[src/rtl/bt656_pkg.sv]
// bt656_pkg: shared types and constants for the BT.656 receiver path.
// FSM encoding, TRS preamble words, XY field positions and protection bits.
package bt656_pkg;

    typedef enum logic [1:0] {
        S_SEARCH = 2'd0,
        S_TRACK  = 2'd1,
        S_LOCKED = 2'd2
    } state_t;

    localparam logic [7:0] TRS_PRE_FF = 8'hFF;
    localparam logic [7:0] TRS_PRE_00 = 8'h00;

    localparam int XY_B7 = 7;
    localparam int XY_F  = 6;
    localparam int XY_V  = 5;
    localparam int XY_H  = 4;

    localparam int LINE_LEN_PAL  = 1728;
    localparam int LINE_LEN_NTSC = 1716;

    function automatic logic [3:0] xy_prot(input logic f, input logic v,
                                           input logic h);
        return {v ^ h, f ^ h, f ^ v, f ^ v ^ h};
    endfunction

endpackage

[src/rtl/bt656_in_if.sv]
// bt656_in_if: active-video bundle from the BT.656 receiver
// to the line buffer writer.
interface bt656_in_if;

    logic [7:0]  DATA_o;
    logic        DATA_VLD_o;
    logic        Y_FLAG_o;
    logic [10:0] PIX_CNT_o;

    modport master (
        output DATA_o,
        output DATA_VLD_o,
        output Y_FLAG_o,
        output PIX_CNT_o
    );

    modport slave (
        input DATA_o,
        input DATA_VLD_o,
        input Y_FLAG_o,
        input PIX_CNT_o
    );

endinterface

[src/rtl/bt656_xy_check.sv]
// bt656_xy_check: validates the TRS XY word and returns {ok, F, V, H}.
// Build option BT656_IN_ECC_EN enables single-bit correction.
module bt656_xy_check
    import bt656_pkg::*;
(
    input  logic [7:0] i_xy,
    output logic       o_ok,
    output logic       o_f,
    output logic       o_v,
    output logic       o_h
);

    logic       w_f;
    logic       w_v;
    logic       w_h;
    logic [3:0] w_syn;

    assign w_f   = i_xy[XY_F];
    assign w_v   = i_xy[XY_V];
    assign w_h   = i_xy[XY_H];
    assign w_syn = i_xy[3:0] ^ xy_prot(w_f, w_v, w_h);

`ifdef BT656_IN_ECC_EN
    // Syndrome decode: flip the flag a single-bit error landed on,
    // ignore errors confined to a protection bit or to bit 7.
    always_comb begin
        o_ok = 1'b0;
        o_f  = w_f;
        o_v  = w_v;
        o_h  = w_h;
        if (i_xy[XY_B7]) begin
            case (w_syn)
                4'b0000, 4'b0001, 4'b0010,
                4'b0100, 4'b1000: o_ok = 1'b1;
                4'b0111: begin
                    o_ok = 1'b1;
                    o_f  = ~w_f;
                end
                4'b1011: begin
                    o_ok = 1'b1;
                    o_v  = ~w_v;
                end
                4'b1101: begin
                    o_ok = 1'b1;
                    o_h  = ~w_h;
                end
                default: o_ok = 1'b0;
            endcase
        end else begin
            o_ok = (w_syn == 4'd0);
        end
    end
`else
    assign o_ok = i_xy[XY_B7] && (w_syn == 4'd0);
    assign o_f  = w_f;
    assign o_v  = w_v;
    assign o_h  = w_h;
`endif

endmodule

[src/rtl/bt656_in.sv]
// bt656_in: BT.656 8-bit receiver - TRS detect, line lock, active-video forward.
// Build option: define BT656_IN_ECC_EN to correct single-bit XY errors.
module bt656_in
    import bt656_pkg::*;
#(
    parameter int LINE_LENGTH  = LINE_LEN_PAL,
    parameter int ACTIVE_WORDS = 1440,
    parameter int LOCK_LINES   = 4
) (
    input  logic       CLK_i,
    input  logic       RST,
    input  logic       EN_i,
    input  logic [7:0] DIN_i,
    bt656_in_if.master vid,
    output logic       F_o,
    output logic       V_o,
    output logic       H_o,
    output logic [9:0] LINE_CNT_o,
    output logic       FRM_BG_o,
    output logic       LOCK_o,
    output logic       TRS_ERR_o
);

    localparam logic [10:0] LP_LEND = 11'(LINE_LENGTH - 1);
    localparam logic [10:0] LP_ALST = 11'(ACTIVE_WORDS - 1);
    localparam logic [3:0]  LP_LOCK = 4'(LOCK_LINES - 1);

    state_t      r_state;
    state_t      w_state_nx;
    logic [7:0]  r_h0;
    logic [7:0]  r_h1;
    logic [7:0]  r_h2;
    logic        w_trs;
    logic        w_xy_ok;
    logic        w_xf;
    logic        w_xv;
    logic        w_xh;
    logic        w_bad;
    logic        w_eav;
    logic        w_sav;
    logic        w_at_end;
    logic        w_miss;
    logic        w_err_fsm;
    logic        w_lock;
    logic        w_live;
    logic        w_ff;
    logic        w_fwd;
    logic        w_wff;
    logic [10:0] r_wcnt;
    logic [3:0]  r_good;
    logic        r_miss;
    logic        r_win;
    logic [10:0] r_pidx;
    logic [7:0]  r_data;
    logic        r_vld;
    logic        r_yflag;
    logic [10:0] r_pix;
    logic        r_f;
    logic        r_v;
    logic        r_h;
    logic [9:0]  r_line;
    logic        r_frm;
    logic        r_err;

    bt656_xy_check u_xy (
        .i_xy (DIN_i),
        .o_ok (w_xy_ok),
        .o_f  (w_xf),
        .o_v  (w_xv),
        .o_h  (w_xh)
    );

    assign w_trs = (r_h2 == TRS_PRE_FF) && (r_h1 == TRS_PRE_00)
                && (r_h0 == TRS_PRE_00);
    assign w_bad    = w_trs && !w_xy_ok;
    assign w_eav    = w_trs && w_xy_ok && w_xh;
    assign w_sav    = w_trs && w_xy_ok && !w_xh;
    assign w_at_end = (r_wcnt == LP_LEND);
    // A miss is a bad XY, an EAV off its slot, or an empty EAV slot.
    assign w_miss   = w_bad || (w_eav != w_at_end);
    assign w_live   = EN_i && (r_state == S_LOCKED);
    assign w_ff     = (DIN_i == TRS_PRE_FF);
    assign w_fwd    = w_live && r_win && !w_ff;
    assign w_wff    = w_live && r_win && w_ff;

    // Three-word history feeding the TRS preamble match.
    always_ff @(posedge CLK_i) begin
        if (RST) begin
            r_h0 <= 8'h00;
            r_h1 <= 8'h00;
            r_h2 <= 8'h00;
        end else begin
            r_h2 <= r_h1;
            r_h1 <= r_h0;
            r_h0 <= DIN_i;
        end
    end

    // FSM state register.
    always_ff @(posedge CLK_i) begin
        if (RST) r_state <= S_SEARCH;
        else     r_state <= w_state_nx;
    end

    // FSM next-state: acquire on spaced EAVs, drop after two misses.
    always_comb begin
        w_state_nx = r_state;
        if (!EN_i) begin
            w_state_nx = S_SEARCH;
        end else begin
            unique case (r_state)
                S_SEARCH: if (w_eav) w_state_nx = S_TRACK;
                S_TRACK: begin
                    if (w_bad || (w_eav && !w_at_end))
                        w_state_nx = S_SEARCH;
                    else if (w_eav && r_good == LP_LOCK)
                        w_state_nx = S_LOCKED;
                end
                S_LOCKED: if (w_miss && r_miss) w_state_nx = S_SEARCH;
                default:  w_state_nx = S_SEARCH;
            endcase
        end
    end

    // FSM outputs: lock flag and timing error event.
    always_comb begin
        w_lock    = (r_state == S_LOCKED);
        w_err_fsm = 1'b0;
        if (EN_i && r_state == S_TRACK)
            w_err_fsm = w_bad || (w_eav && !w_at_end);
        else if (EN_i && r_state == S_LOCKED)
            w_err_fsm = w_miss;
    end

    // Good-EAV and consecutive-miss counters.
    always_ff @(posedge CLK_i) begin
        if (RST || w_state_nx == S_SEARCH) begin
            r_good <= 4'd0;
            r_miss <= 1'b0;
        end else begin
            if (w_eav && r_state != S_LOCKED)
                r_good <= (r_state == S_SEARCH) ? 4'd1 : r_good + 4'd1;
            if (r_state != S_LOCKED)
                r_miss <= 1'b0;
            else if (w_miss)
                r_miss <= 1'b1;
            else if (w_eav)
                r_miss <= 1'b0;
        end
    end

    // Line word counter; flywheels over a missing EAV while locked.
    always_ff @(posedge CLK_i) begin
        if (RST)
            r_wcnt <= 11'd0;
        else if (w_eav || (r_state == S_LOCKED && w_at_end))
            r_wcnt <= 11'd0;
        else if (r_wcnt != 11'h7FF)
            r_wcnt <= r_wcnt + 11'd1;
    end

    // TRS flags, line count, frame-start and error pulses.
    always_ff @(posedge CLK_i) begin
        if (RST) begin
            r_f    <= 1'b0;
            r_v    <= 1'b0;
            r_h    <= 1'b0;
            r_line <= 10'd0;
            r_frm  <= 1'b0;
            r_err  <= 1'b0;
        end else begin
            r_frm <= 1'b0;
            r_err <= w_err_fsm || w_wff;
            if (w_trs && w_xy_ok) begin
                r_f <= w_xf;
                r_v <= w_xv;
                r_h <= w_xh;
            end
            if (w_eav) begin
                if (r_state == S_LOCKED && r_f && !w_xf) begin
                    r_line <= 10'd0;
                    r_frm  <= 1'b1;
                end else if (r_line != 10'h3FF) begin
                    r_line <= r_line + 10'd1;
                end
            end
        end
    end

    // Active window: opened by SAV with V=0, closed by count or 0xFF.
    always_ff @(posedge CLK_i) begin
        if (RST || !w_live) begin
            r_win  <= 1'b0;
            r_pidx <= 11'd0;
        end else if (w_sav && !w_xv) begin
            r_win  <= 1'b1;
            r_pidx <= 11'd0;
        end else if (r_win) begin
            if (w_ff || r_pidx == LP_ALST) r_win <= 1'b0;
            r_pidx <= r_pidx + 11'd1;
        end
    end

    // Registered active-video output.
    always_ff @(posedge CLK_i) begin
        if (RST) begin
            r_data  <= 8'h00;
            r_vld   <= 1'b0;
            r_yflag <= 1'b0;
            r_pix   <= 11'd0;
        end else begin
            r_vld <= w_fwd;
            if (w_fwd) begin
                r_data  <= DIN_i;
                r_pix   <= r_pidx;
                r_yflag <= r_pidx[0];
            end
        end
    end

    assign vid.DATA_o     = r_data;
    assign vid.DATA_VLD_o = r_vld;
    assign vid.Y_FLAG_o   = r_yflag;
    assign vid.PIX_CNT_o  = r_pix;
    assign F_o            = r_f;
    assign V_o            = r_v;
    assign H_o            = r_h;
    assign LINE_CNT_o     = r_line;
    assign FRM_BG_o       = r_frm;
    assign LOCK_o         = w_lock;
    assign TRS_ERR_o      = r_err;

endmodule

[src/flat_wrapper.sv]
// flat-port wrapper written by rule: the top's interface ports become plain ports
module bt656_in_flat import bt656_pkg::*;
#(
    parameter int LINE_LENGTH  = LINE_LEN_PAL,
    parameter int ACTIVE_WORDS = 1440,
    parameter int LOCK_LINES   = 4
)
  (CLK_i, RST, EN_i, DIN_i, F_o, V_o, H_o, LINE_CNT_o, FRM_BG_o, LOCK_o, TRS_ERR_o, vid_DATA_o, vid_DATA_VLD_o, vid_Y_FLAG_o, vid_PIX_CNT_o);
  bt656_in_if vid_i ();
  input  logic CLK_i;
  input  logic RST;
  input  logic EN_i;
  input  logic [7:0] DIN_i;
  output logic F_o;
  output logic V_o;
  output logic H_o;
  output logic [9:0] LINE_CNT_o;
  output logic FRM_BG_o;
  output logic LOCK_o;
  output logic TRS_ERR_o;
  output wire logic [$bits(vid_i.DATA_o)-1:0] vid_DATA_o;
  output wire logic [$bits(vid_i.DATA_VLD_o)-1:0] vid_DATA_VLD_o;
  output wire logic [$bits(vid_i.Y_FLAG_o)-1:0] vid_Y_FLAG_o;
  output wire logic [$bits(vid_i.PIX_CNT_o)-1:0] vid_PIX_CNT_o;
  assign vid_DATA_o = vid_i.DATA_o;
  assign vid_DATA_VLD_o = vid_i.DATA_VLD_o;
  assign vid_Y_FLAG_o = vid_i.Y_FLAG_o;
  assign vid_PIX_CNT_o = vid_i.PIX_CNT_o;
  bt656_in #(.LINE_LENGTH(LINE_LENGTH), .ACTIVE_WORDS(ACTIVE_WORDS), .LOCK_LINES(LOCK_LINES)) u_core (.CLK_i(CLK_i), .RST(RST), .EN_i(EN_i), .DIN_i(DIN_i), .vid(vid_i), .F_o(F_o), .V_o(V_o), .H_o(H_o), .LINE_CNT_o(LINE_CNT_o), .FRM_BG_o(FRM_BG_o), .LOCK_o(LOCK_o), .TRS_ERR_o(TRS_ERR_o));
endmodule
[config.mk]
export PLATFORM = ihp-sg13g2
export DESIGN_NAME = bt656_in_flat
export DESIGN_NICKNAME = d
export VERILOG_FILES = /design/src/rtl/bt656_pkg.sv /design/src/rtl/bt656_in_if.sv /design/src/rtl/bt656_xy_check.sv /design/src/rtl/bt656_in.sv /design/src/flat_wrapper.sv
export SDC_FILE = /design/constraint.sdc
export NUM_CORES = 1
export LEC_CHECK = 0
export BUFFER_PORTS_ARGS = -buffer_cell sg13g2_buf_4
export CAP_MARGIN = 20
export CELL_PAD_IN_SITES_DETAIL_PLACEMENT = 0
export CELL_PAD_IN_SITES_GLOBAL_PLACEMENT = 1
export CORE_ASPECT_RATIO = 0.5
export CORE_MARGIN = 22
export CORE_UTILIZATION = 35
export CTS_CLUSTER_SIZE = 7
export DETAILED_ROUTE_END_ITERATION = 10
export GPL_ROUTABILITY_DRIVEN = 0
export PLACE_DENSITY = 0.68
export SETUP_SLACK_MARGIN = 0.5
export SLEW_MARGIN = 30
export SYNTH_ARGS = -nofsm -noshare
export SYNTH_HDL_FRONTEND = slang
export SYNTH_SLANG_ARGS = --single-unit
[constraint.sdc]
create_clock -name CLK_i -period 1.57 [get_ports CLK_i]
set_clock_uncertainty 0.15 [all_clocks]
set_input_delay 0.0785 -clock CLK_i [delete_from_list [all_inputs] [get_ports CLK_i]]
set_output_delay 0.0785 -clock CLK_i [all_outputs]
set_load 0.02 [all_outputs]
== Word-level counts from Yosys, hierarchy flattened ==
Cells that the tools add are included.

* Bits of input ports: 11
* Register bits after elaboration: 90

* Bitwise operators: 6
* Muxes and demuxes: 17
* Equal/unequal tests: 11
* Add/subtract/negate cells: 4
* Reduce and logical (&&, ||, !) cells: 46

{| class="wikitable"
|+ Operator list
! kind !! number
|-
| adder 11 x 1 -> 11 bit, second input constant || 2
|-
| == test 11 bit, second input constant || 2
|-
| logical AND 1 bit || 20
|-
| two-way mux 10 bit || 2
|-
| == test 8 bit, second input constant || 2
|-
| zero test 8 bit || 2
|-
| inequality test 11 bit, second input constant || 1
|-
| adder 10 x 1 -> 10 bit, second input constant || 1
|-
| two-way mux 2 bit || 5
|-
| inequality test 10 bit, second input constant || 1
|-
| two-way mux 1 bit || 8
|-
| OR reduction 2 bit || 4
|-
| zero test 1 bit || 7
|-
| logical OR 1 bit || 7
|-
| case mux 2 bit (3 select lines) || 1
|-
| adder 4 x 1 -> 4 bit, second input constant || 1
|-
| == test 4 x 2 -> 1 bit, second input constant || 1
|-
| zero test 2 bit || 2
|-
| zero test 4 bit || 1
|-
| two-way mux 4 bit || 1
|-
| nonzero test 2 bit || 2
|-
| bitwise XOR 1 bit || 4
|-
| bitwise XOR 4 bit || 1
|-
| == test 2 x 1 -> 1 bit, second input constant || 1
|-
| 5 further kinds || 5
|}

== Depth between registers and ports, before layout ==
Gate-level depths: netlist (run 1).

* Depth in word-level cells: 16
* Mapped depth: 11
* Depth with buffers taken out: 9

== Cells and area by module ==
Synthesis (run 1) repeated with hierarchy kept, for this count alone.

* Cells, all modules: 437
* Area total of the unflattened synthesis: 7654.9 sq um

{| class="wikitable"
|+ Modules (own cells, without submodules)
! module !! area an instance (sq um) !! sequential area each (sq um) !! cells an instance !! instances
|-
| bt656_in || 7511.6 || 4360.0 || 424 || 1
|-
| bt656_xy_check || 143.3 || 0.0 || 13 || 1
|}

== Worst setup path before layout (run 1) ==
No wires, ideal clock.

* Path type: reg-to-reg
* From: register u_core.r_wcnt[3]
* To: register u_core.r_miss
* Data required time: 1286 ps
* Clock period less this slack: 1643 ps
* Data arrival time: 1359 ps
* Path buffers: 1
* Slack: -73 ps
* Cell stages (with the launch flop): 9
* Cells stage by stage: dfrbpq_1 > nand4_1 > or4_1 > buf_1 > nor2b_1 > a22oi_1 > nand2_1 > a221oi_1 > nor4_2

* Word-level cells in the longest chain between the ends: 10
* Elaborated cells on any way between the ends: 16

{| class="wikitable"
|+ RTL lines
! element !! line !! RTL
|-
| start, declared || bt656_in.sv:49 || <nowiki>logic [10:0] r_wcnt;</nowiki>
|-
| start signal, assigned || bt656_in.sv:159 || <nowiki>r_wcnt <= r_wcnt + 11'd1;</nowiki>
|-
| == test 11 bit * || bt656_in.sv:78 || <nowiki>assign w_at_end = (r_wcnt == LP_LEND);</nowiki>
|-
| inequality test 1 bit or zero test 1 bit (tied branches) || bt656_in.sv:80, bt656_in.sv:114 ||
|-
| logical OR 1 bit or logical AND 1 bit (tied branches) || bt656_in.sv:80, bt656_in.sv:114 ||
|-
| logical AND 1 bit or logical OR 1 bit (tied branches) || bt656_in.sv:119, bt656_in.sv:114 ||
|-
| two-way mux 2 bit (on tied branches) || bt656_in.sv:119, bt656_in.sv:114 ||
|-
| case mux 2 bit (3 select lines) || bt656_in.sv:111 || <nowiki>unique case (r_state)</nowiki>
|-
| two-way mux 2 bit || bt656_in.sv:108 || <nowiki>if (!EN_i) begin</nowiki>
|-
| zero test 2 bit || bt656_in.sv:137 || <nowiki>if (RST || w_state_nx == S_SEARCH) begin</nowiki>
|-
| logical OR 1 bit || bt656_in.sv:137 ||
|-
| OR reduction 2 bit (no source line) || -- ||
|-
| end signal, assigned || bt656_in.sv:139 || <nowiki>r_miss <= 1'b0;</nowiki>
|-
| end signal, assigned || bt656_in.sv:144 || <nowiki>r_miss <= 1'b0;</nowiki>
|-
| end signal, assigned || bt656_in.sv:146 || <nowiki>r_miss <= 1'b1;</nowiki>
|-
| end, declared || bt656_in.sv:51 || <nowiki>logic r_miss;</nowiki>
|}

Mark *: on every way between the ends. The rest lies on a longest branch, timed or not.
A chain may end at the register's enable or synchronous reset.

== Worst setup path after layout (run 1) ==
* From: register u_core.r_h0[0]
* To: register u_core.r_good[3]

* Word-level cells in the longest chain between the ends: 12
* Elaborated cells on any way between the ends: 20

{| class="wikitable"
|+ RTL lines
! element !! line !! RTL
|-
| start, declared || bt656_in.sv:30 || <nowiki>logic [7:0] r_h0;</nowiki>
|-
| start signal, assigned || bt656_in.sv:95 || <nowiki>r_h0 <= DIN_i;</nowiki>
|-
| zero test 8 bit * || bt656_in.sv:74 || <nowiki>&& (r_h0 == TRS_PRE_00);</nowiki>
|-
| logical AND 1 bit * || bt656_in.sv:74 ||
|-
| logical AND 1 bit (2 in series) || bt656_in.sv:76 || <nowiki>assign w_eav = w_trs && w_xy_ok && w_xh;</nowiki>
|-
| inequality test 1 bit || bt656_in.sv:80 || <nowiki>assign w_miss = w_bad || (w_eav != w_at_end);</nowiki>
|-
| logical OR 1 bit || bt656_in.sv:80 ||
|-
| logical AND 1 bit || bt656_in.sv:119 || <nowiki>S_LOCKED: if (w_miss && r_miss) w_state_nx = S_SEARCH;</nowiki>
|-
| two-way mux 2 bit || bt656_in.sv:119 ||
|-
| case mux 2 bit (3 select lines) || bt656_in.sv:111 ||
|-
| two-way mux 2 bit || bt656_in.sv:108 ||
|-
| zero test 2 bit || bt656_in.sv:137 ||
|-
| logical OR 1 bit || bt656_in.sv:137 ||
|-
| end signal, assigned || bt656_in.sv:142 || <nowiki>r_good <= (r_state == S_SEARCH) ? 4'd1 : r_good + 4'd1;</nowiki>
|-
| end, declared || bt656_in.sv:50 || <nowiki>logic [3:0] r_good;</nowiki>
|}

Marked as above.

==> results.cfg, run 1 <==
[place]
io_buffers = 47
dp_hpwl_um = 10400

[power_and_ir_drop]
p_seq_share_pct = 55.7
power_uw = 5590
pwr-share-clk_pct = 41.5
ir_drop_mv = 9.94
p_sw_uw = 821
comb_power_share_pct = 2.8
internal_power_uw = 4760
p_sw_share_pct = 14.7
p_leak_uw = 0.704
pwr_density_cell_mw_per_mm2 = 517

[layout]
n_antenna_cell = 0
post-route-util_pct = 51.5
layout-drive-gt1-share_pct = 24.6
fillers = 1207
nets = 664
area_growth_pct = 45.7

[logic_synthesis]
synth_area_leader_cell = dfrbpq_1
synth_common_cells = dfrbpq_1, nor2_1, nand2_1
synth-seq-cells = 89
netlist_top_cells_area = dfrbpq_1, nor2_1, nand2_1, xnor2_1, a22oi_1
yosysWarnings = 1
synth_area_mm2 = 0.00741
yosys.area.top_type_share_pct = 58.9
yosysMostFrequentCell = dfrbpq_1
synthFlopType = dfrbpq_1
ys_types = 28
ys_seq_area_share_pct = 58.9
avgSynthCellArea_um2 = 17.5
synth_cells = 423

[global_route]
grt_overflow_total = 0
grt_antenna_before_repair = 0
grt_pass1_wl_um = 22500
grt_usage_pct = 5.35
grt_pass1_vias = 3636
grt_max_degree = 17

[detailed_routing]
dr.pass1.iters = 5
vias = 3362
drt_iter0_drc = 160
routed_via_density = 5.05
wl_metal4_um = 62
post_drt_wl_per_cell_um = 21.2
drt_wl_total_um = 14100
postRouteAntennaNets = 0
wl_metal2_um = 8020
dr_wl_metal3_um = 6020
drc_errors = 0

[sta]
slew_violations = 0
rsz0062_at_grt = yes
relSlewSlack_pct = 91.6
setup_tns_ns = -1.74
hold_viol_final = 1
setup_viol = 38
period_share_pct = 108
postLayoutSetupSlackWorst_ns = -0.121
drv_fanout = 1
timing.fmax_mhz = 591
tightest_slew_ns = 0.211
hold_slack_ns = -0.0140
finalCriticalPeriod_ns = 1.69

[min_path]
whs_path_depth = 4
hold_class = in -> reg
hold_start = DIN_i[4]
min_to = u_core.r_state[0]

[critical_path]
critPathArrivalTime_ns = 1.72
crit_path_end_kind = flip-flop
reg2reg_to = u_core.r_good[3]
cp_max_fo = 5
critPathRequiredTime_ns = 1.59
startpoint_type = flip-flop
r2r-start = u_core.r_h0[0]
critPathMaxStageDelay_ns = 0.22
path_cells = nor4_2 > nand4_1 > buf_1 > buf_1 > or4_1 > a22oi_1 > nand2_1 > a221oi_1 > buf_2 > a21oi_1
r2r_slack_ns = -0.12
path_class = reg -> reg
cpMaxStageDelayCell = or4_1
r2r_cells = 10
path_common_cell = buf_1

[die]
die-area_mm2 = 0.0367
num_rows = 27
core_mm2 = 0.0210
die_x_um = 250
die_h_um = 147
n_tap_cell = 0
start_util_pct = 35.3
num_io_pins = 48

[clock_tree]
cts_tree = done
ctsHoldBuffers = 10
cts.sinks = 89
htreeDepth = 4
clockRootBuffer = buf_8
path_clk_slew_ns = 0.03
clock_latency_ns = 0.30
cts_made_buffers = 17
clockBufferDepth = 2

[outcome]
violations = negative hold slack, max-fanout violations, negative setup slack
status = finished with violations

[run]
max_cap_violations = 0
## state kept, by name, indices dropped and copies added (netlist names), 2 cells and up
| register | count |
|---|---|
| u_core.r_good | 4 |
| u_core.r_wcnt | 11 |
| u_core.LINE_CNT_o | 10 |
| u_core.r_h1 | 8 |
| u_core.vid.DATA_o | 8 |
| u_core.r_pidx | 11 |
| u_core.r_state | 2 |
| u_core.r_h0 | 8 |
| u_core.r_h2 | 8 |
| u_core.vid.PIX_CNT_o | 11 |
## critical path, delay by kind of cell, from the launching register on
family / cells / cell delay, ns
AND/OR/NAND/NOR: 4 / 0.61
buffers and inverters: 3 / 0.31
AO/OA/AOI/OAI: 3 / 0.31
flip-flops: 1 / 0.18
## layout by cell type (no fill, tap or decap), drive strengths merged, types with 6 or more instances in the layout
cell	n
buf	155
tiehi	89
dfrbpq	89
nor2	53
nand2	44
inv	39
a22oi	22
nor2b	20
xnor2	19
a21oi	18
nand3	17
nand4	14
o21ai	14
nor3	13
dlygate4sd3	7
nand2b	6
xor2	6
and2	6
nor4	6
or2	6
## kinds of logic (layout without fill, tap and decap cells)
logic type | count (synthesis) | after routing | synth area share, %
other | 1 | 89 | 0.0980
xor gates and xnor gates | 25 | 25 | 4.90
buffers and inverters | 49 | 204 | 4.04
AOI/OAI and AO/OA | 57 | 57 | 7.70
DFF | 89 | 89 | 58.9
and+or+nand+nor | 202 | 202 | 24.4
## power by group through the flow
stage	clock (µW)	combinational, µW	sequential, µW
final	2320	157	3110
after global routing	2460	175	3110
after CTS	2380	145	3110
after global placement	0	127	3140
after floorplan	0	79.4	3140
after detailed placement	0	127	3140
## per-layer routing
layer   up-vias  part of all wire, %  track usage, %
Metal1     1890                    -               -
Metal2     1455                   57            13.2
Metal3       17                   43            8.71
Metal4        0                 0.44               0
Metal5        -                    0               0
## worst max path at each step
stage | start | endpoint | slack (ns) | cells after the start
2_1_floorplan | u_core.r_wcnt[2] | u_core.r_good[3] | 0.06 | 8
3_3_place_gp | u_core.r_h1[6] | u_core.r_good[3] | -0.08 | 9
3_5_place_dp | u_core.r_h1[6] | u_core.r_pidx[0] | -0.1 | 9
4_1_cts | u_core.r_h2[4] | u_core.r_miss | -0.10 | 8
5_1_grt | u_core.r_h0[0] | u_core.r_miss | -0.26 | 8
6_report | u_core.r_h0[0] | u_core.r_good[3] | -0.12 | 10
## repair_timing
action / 4_1_cts / 5_1_grt
setup buffers: 17 / 4
endpoints found under the setup margin: 66 / 85
endpoints found under the hold margin: 39 / 1
resized for setup: 42 / 36
pin swaps: 21 / 21
## cell type report
type / count / area, µm² / share of cell area (%)
clock inverters: 7 / 38.1 / 0.353
clock buffers: 25 / 807 / 7.48
multi-input cells: 284 / 2960 / 27.4
inverters: 32 / 192 / 1.78
repair buffers: 140 / 1780 / 16.5
flip-flops and latches: 89 / 4370 / 40.5
tie cells: 89 / 646 / 5.98
## per-stage QoR
step / cell area (µm²) / setup WS, ns / std cells
floorplan: 8220 / 0.0573 / 511
detailed placement: 9240 / -0.0982 / 603
global route: 10800 / -0.265 / 666
finish: 10800 / -0.121 / 666
global placement: 9240 / -0.0771 / 603
CTS: 10600 / -0.104 / 662
No activity file was read; power rests on OpenSTA's default activity.
==> run 2: changes to the inputs <==
REMOVE_ABC_BUFFERS = 1   (was not set)
SKIP_CTS_REPAIR_TIMING = 1   (was not set)
==> run 2 against run 1 <==
The run still ends with negative hold slack, max-fanout violations, negative setup slack unresolved. Routed wire length decreased by 2.5%. Register-to-register slack got worse by 0.11 ns. Combinational power barely moved. Clock power decreased by 3%. Sequential cell count unchanged. Worst setup slack lost 0.11 ns. Critical endpoint is now u_core.r_good[1].
==> results.cfg, run 2 (synthesized netlist as in run 1, its figures left out) <==
[power_and_ir_drop]
ir_drop_mv = 6.70
pwr_density_cell_mw_per_mm2 = 523
comb_power_share_pct = 2.8
p_sw_uw = 808
internal_power_uw = 4710
p_sw_share_pct = 14.7
pwr-share-clk_pct = 40.8
p_seq_share_pct = 56.4
p_leak_uw = 0.713

[critical_path]
critPathArrivalTime_ns = 1.83
critPathRequiredTime_ns = 1.60
cpMaxStageDelayCell = a221oi_1
path_cells = nor4_2 > nand4_1 > buf_2 > or4_1 > a22oi_1 > nand2_1 > a221oi_1 > buf_1 > nor2_1
crit_path_end_kind = flip-flop
critPathMaxStageDelay_ns = 0.31
startpoint_type = flip-flop
cp_max_fo = 4
path_class = reg -> reg

[sta]
hold_slack_ns = -0.0220
finalCriticalPeriod_ns = 1.80
tightest_slew_ns = 0.328
period_share_pct = 114
slew_violations = 0
timing.fmax_mhz = 557
drv_fanout = 1
rsz0062_at_grt = yes
postLayoutSetupSlackWorst_ns = -0.226
hold_viol_final = 3
relSlewSlack_pct = 86.9
setup_viol = 42

[die]
die-area_mm2 = 0.0367
core_mm2 = 0.0210
num_rows = 27
die_x_um = 250
num_io_pins = 48
die_h_um = 147
start_util_pct = 35.3
n_tap_cell = 0

[layout]
area_growth_pct = 42.3
multiInputGateArea_mm2 = 0.00284
fillers = 1225
n_antenna_cell = 0
nets = 676
final_cell_mix = tiehi, dfrbpq_1, buf_1
fin_area_mm2 = 0.0105
post_layout_nonfiller_instances = 670
final_common_cell = tiehi
seqCellArea_mm2 = 0.00436
layout-drive-gt1-share_pct = 17.8

[outcome]
violations = negative hold slack, max-fanout violations, negative setup slack
status = finished with violations

[detailed_routing]
dr.pass1.iters = 4
drc_errors = 0
drt_iter0_drc = 166
drt_wl_total_um = 13800
routed_via_density = 5.09
vias = 3407
postRouteAntennaNets = 0
post_drt_wl_per_cell_um = 20.5

[clock_tree]
cts_tree = done
clockRootBuffer = buf_8
path_clk_slew_ns = 0.03
clockBufferDepth = 2
cts_made_buffers = 17
cts.sinks = 89
htreeDepth = 4
clock_latency_ns = 0.29

[global_route]
grt_pass1_wl_um = 21300
grt_pass1_vias = 3455
grt_util_metal2_pct = 13.1
grt_antenna_before_repair = 0
grtUsagemetal4_pct = 0
grt_usage_pct = 5.05
grt_max_degree = 17
busiest_layer = Metal2
metal3_usage_pct = 7.71
grt_overflow_total = 0

[place]
dp_hpwl_um = 10300
placed_cell_area_mm2 = 0.00919
dp_cells = 615
io_buffers = 47

[min_path]
hold_class = in -> reg

[run]
max_cap_violations = 0
## run 2: power groups by stage
stage / Combinational, µW / Sequential, µW / Clock [µW]
final: 157 / 3110 / 2250
after global routing: 177 / 3110 / 2370
after CTS: 128 / 3110 / 2290
after detailed placement: 128 / 3140 / 0
after global placement: 128 / 3140 / 0
after floorplan: 69.1 / 3140 / 0
## run 2: routing by layer
layer,vias to the layer above,routed length [µm],part of all wire (%)
Metal4,2,107,0.78
Metal3,35,5500,40
Metal2,1472,8130,59
Metal1,1898,-,-
Metal5,-,4,0.029
## run 2: worst paths after layout
check	slack [ns]	start	end	depth (start not counted)
worst max-delay path	-0.23	u_core.r_h0[2]	u_core.r_good[1]	9
worst min register to register	0.12	u_core.r_h1[3]	u_core.r_h2[3]	1
worst max register to register	-0.23	u_core.r_h0[2]	u_core.r_good[1]	9
worst min-delay path	-0.02	EN_i	u_core.r_state[0]	6
## run 2: critical path: cells and delay by family (launching register included)
family,cells,cell delay (ns)
DFF,1,0.19
AOI/OAI and AO/OA,2,0.44
buffers and inverters,2,0.27
and+or+nand+nor,5,0.63
## run 2: layout make-up
| type | instances | share of cell area (%) |
|---|---|---|
| clock buffers | 17 | 7.11 |
| repair buffers | 152 | 16.4 |
| flip-flops and latches | 89 | 41.4 |
| multi-input cells | 284 | 27.0 |
| inverters | 32 | 1.69 |
| tie cells | 89 | 6.13 |
| clock inverters | 7 | 0.362 |
## run 2: through the flow
stage               utilization [%]  setup TNS, ns  setup WS, ns  power, µW
floorplan                         -          -2.96        -0.247       3210
CTS                            47.6          -7.36        -0.300       5530
global route                   50.3         -10.10        -0.343       5660
global placement               43.8          -6.88        -0.263       3260
detailed placement             43.8          -6.22        -0.275       3260
finish                         50.3          -5.50        -0.226       5520
==> run 3: changes to the inputs <==
CORE_ASPECT_RATIO = 1.5   (was 0.5)
==> run 3 against run 2 <==
The run still ends with negative hold slack, max-fanout violations, negative setup slack unresolved. Core utilization increased by 3.1 points. Non-clock buffer count rose by 9. Critical path depth grew 2. Total power about the same. First-iteration DRC count increased by 1.2%. Critical path type unchanged. Highest routed layer is now Metal4.
==> results.cfg, run 3 (synthesized netlist as in run 1, its figures left out) <==
[outcome]
status = finished with violations
violations = negative hold slack, max-fanout violations, negative setup slack

[layout]
area_growth_pct = 48.4
layout-drive-gt1-share_pct = 22.7
final_cell_mix = tiehi, dfrbpq_1, buf_1
fillers = 1159
nets = 685
final_common_cell = tiehi
multiInputGateArea_mm2 = 0.00294
post-route-util_pct = 53.3
n_antenna_cell = 0
seqCellArea_mm2 = 0.00437

[sta]
timing.fmax_mhz = 556
hold_slack_ns = -0.0181
relSlewSlack_pct = 91.5
finalCriticalPeriod_ns = 1.80
drv_fanout = 1
setup_viol = 42
period_share_pct = 115
postLayoutSetupSlackWorst_ns = -0.229
hold_viol_final = 1
slew_violations = 0
rsz0062_at_grt = yes
tightest_slew_ns = 0.214

[critical_path]
path_class = reg -> reg
startpoint = u_core.r_h1[6]
critPathArrivalTime_ns = 1.82
critPathMaxStageDelay_ns = 0.24
critPathRequiredTime_ns = 1.59
startpoint_type = flip-flop
reg2reg_to = u_core.r_good[3]
r2r_slack_ns = -0.23
path_cells = nor4_2 > nand4_1 > buf_2 > or4_1 > buf_2 > nor2_1 > a221oi_1 > a221oi_1 > buf_2 > buf_1 > a21oi_2
cpMaxStageDelayCell = or4_1
cp_max_fo = 3
crit_path_end_kind = flip-flop
critPathCapture = u_core.r_good[3]
r2r-start = u_core.r_h1[6]
cp_top_family = simple AND/OR/NAND/NOR gates
cp_num_buf_inv = 4
crit_cells = 11
path_common_cell = buf_2
r2r_cells = 11

[die]
num_io_pins = 48
core_mm2 = 0.0206
num_rows = 46
start_util_pct = 35.9
die_x_um = 163
die_h_um = 222
die-area_mm2 = 0.0362
n_tap_cell = 0

[global_route]
grt_max_degree = 17
grt_antenna_before_repair = 0
grt_pass1_wl_um = 21700
grt_usage_pct = 5.39
grt_pass1_vias = 3304
grt_overflow_total = 0

[power_and_ir_drop]
pwr_density_cell_mw_per_mm2 = 501
ir_drop_mv = 17.2
p_leak_uw = 0.673
power_uw = 5510

[detailed_routing]
vias = 3430
drt_wl_total_um = 14700
dr.pass1.iters = 4
drt_iter0_drc = 168
post_drt_wl_per_cell_um = 21.6
routed_via_density = 5.05
drc_errors = 0
postRouteAntennaNets = 0

[run]
max_cap_violations = 0

[clock_tree]
cts_tree = done
clock_latency_ns = 0.30
clockBufferDepth = 2
cts.sinks = 89
htreeDepth = 4
clockRootBuffer = buf_8
path_clk_slew_ns = 0.03
cts_made_buffers = 17

[place]
dp_hpwl_um = 11000
io_buffers = 47

[min_path]
hold_class = in -> reg
-- run 3: worst register-to-register path, stage by stage, from the launching register on --
cell and delay (ns):
dfrbpq_1 0.18, nor4_2 0.15, nand4_1 0.13, buf_2 0.11, or4_1 0.24, buf_2 0.11, nor2_1 0.06, a221oi_1 0.09
a221oi_1 0.17, buf_2 0.15, buf_1 0.10, a21oi_2 0.04
-- run 3: worst min path at each step --
stage / depth (start not counted) / endpoint / slack [ns] / from
3_5_place_dp: 2 / u_core.r_h1[1] / 0.1 / RST
6_report: 6 / u_core.vid.DATA_o[7] / -0.02 / EN_i
2_1_floorplan: 1 / u_core.H_o / -0.02 / RST
3_3_place_gp: 2 / u_core.r_h1[1] / 0.1 / RST
5_1_grt: 6 / u_core.vid.DATA_o[7] / 0.006 / EN_i
4_1_cts: 2 / u_core.r_h1[1] / -0.23 / RST
-- run 3: cell type report --
class / instances / share of cell area (%)
Sequential cell: 89 / 39.7
Multi-Input combinational cell: 284 / 26.8
Timing Repair Buffer: 161 / 18.8
Clock buffer: 17 / 6.82
Tie cell: 89 / 5.87
Inverter: 32 / 1.68
Clock inverter: 7 / 0.347
-- run 3: per-stage QoR --
stage / setup TNS (ns) / instance area, µm² / cells / setup WS [ns]
floorplan: -2.96 / 7920 / 494 / -0.247
CTS: -6.48 / 9970 / 635 / -0.258
global route: -9.95 / 11000 / 679 / -0.348
global placement: -5.85 / 9180 / 611 / -0.247
finish: -5.01 / 11000 / 679 / -0.229
detailed placement: -4.76 / 9180 / 611 / -0.218
-- run 3: power by group --
group | total [µW] | switching [µW] | internal [µW]
Sequential | 3110 | 8.50 | 3100
Clock | 2240 | 699 | 1540
Combinational | 166 | 93.3 | 72.2
Total | 5510 | 801 | 4710
-- run 3: routing by layer --
metal | wire length (µm) | GRT usage, % | vias to the layer above
Metal3 | 5670 | 7.72 | 37
Metal1 | - | - | 1926
Metal5 | 0 | 0 | -
Metal4 | 151 | 0 | 0
Metal2 | 8830 | 14.7 | 1467
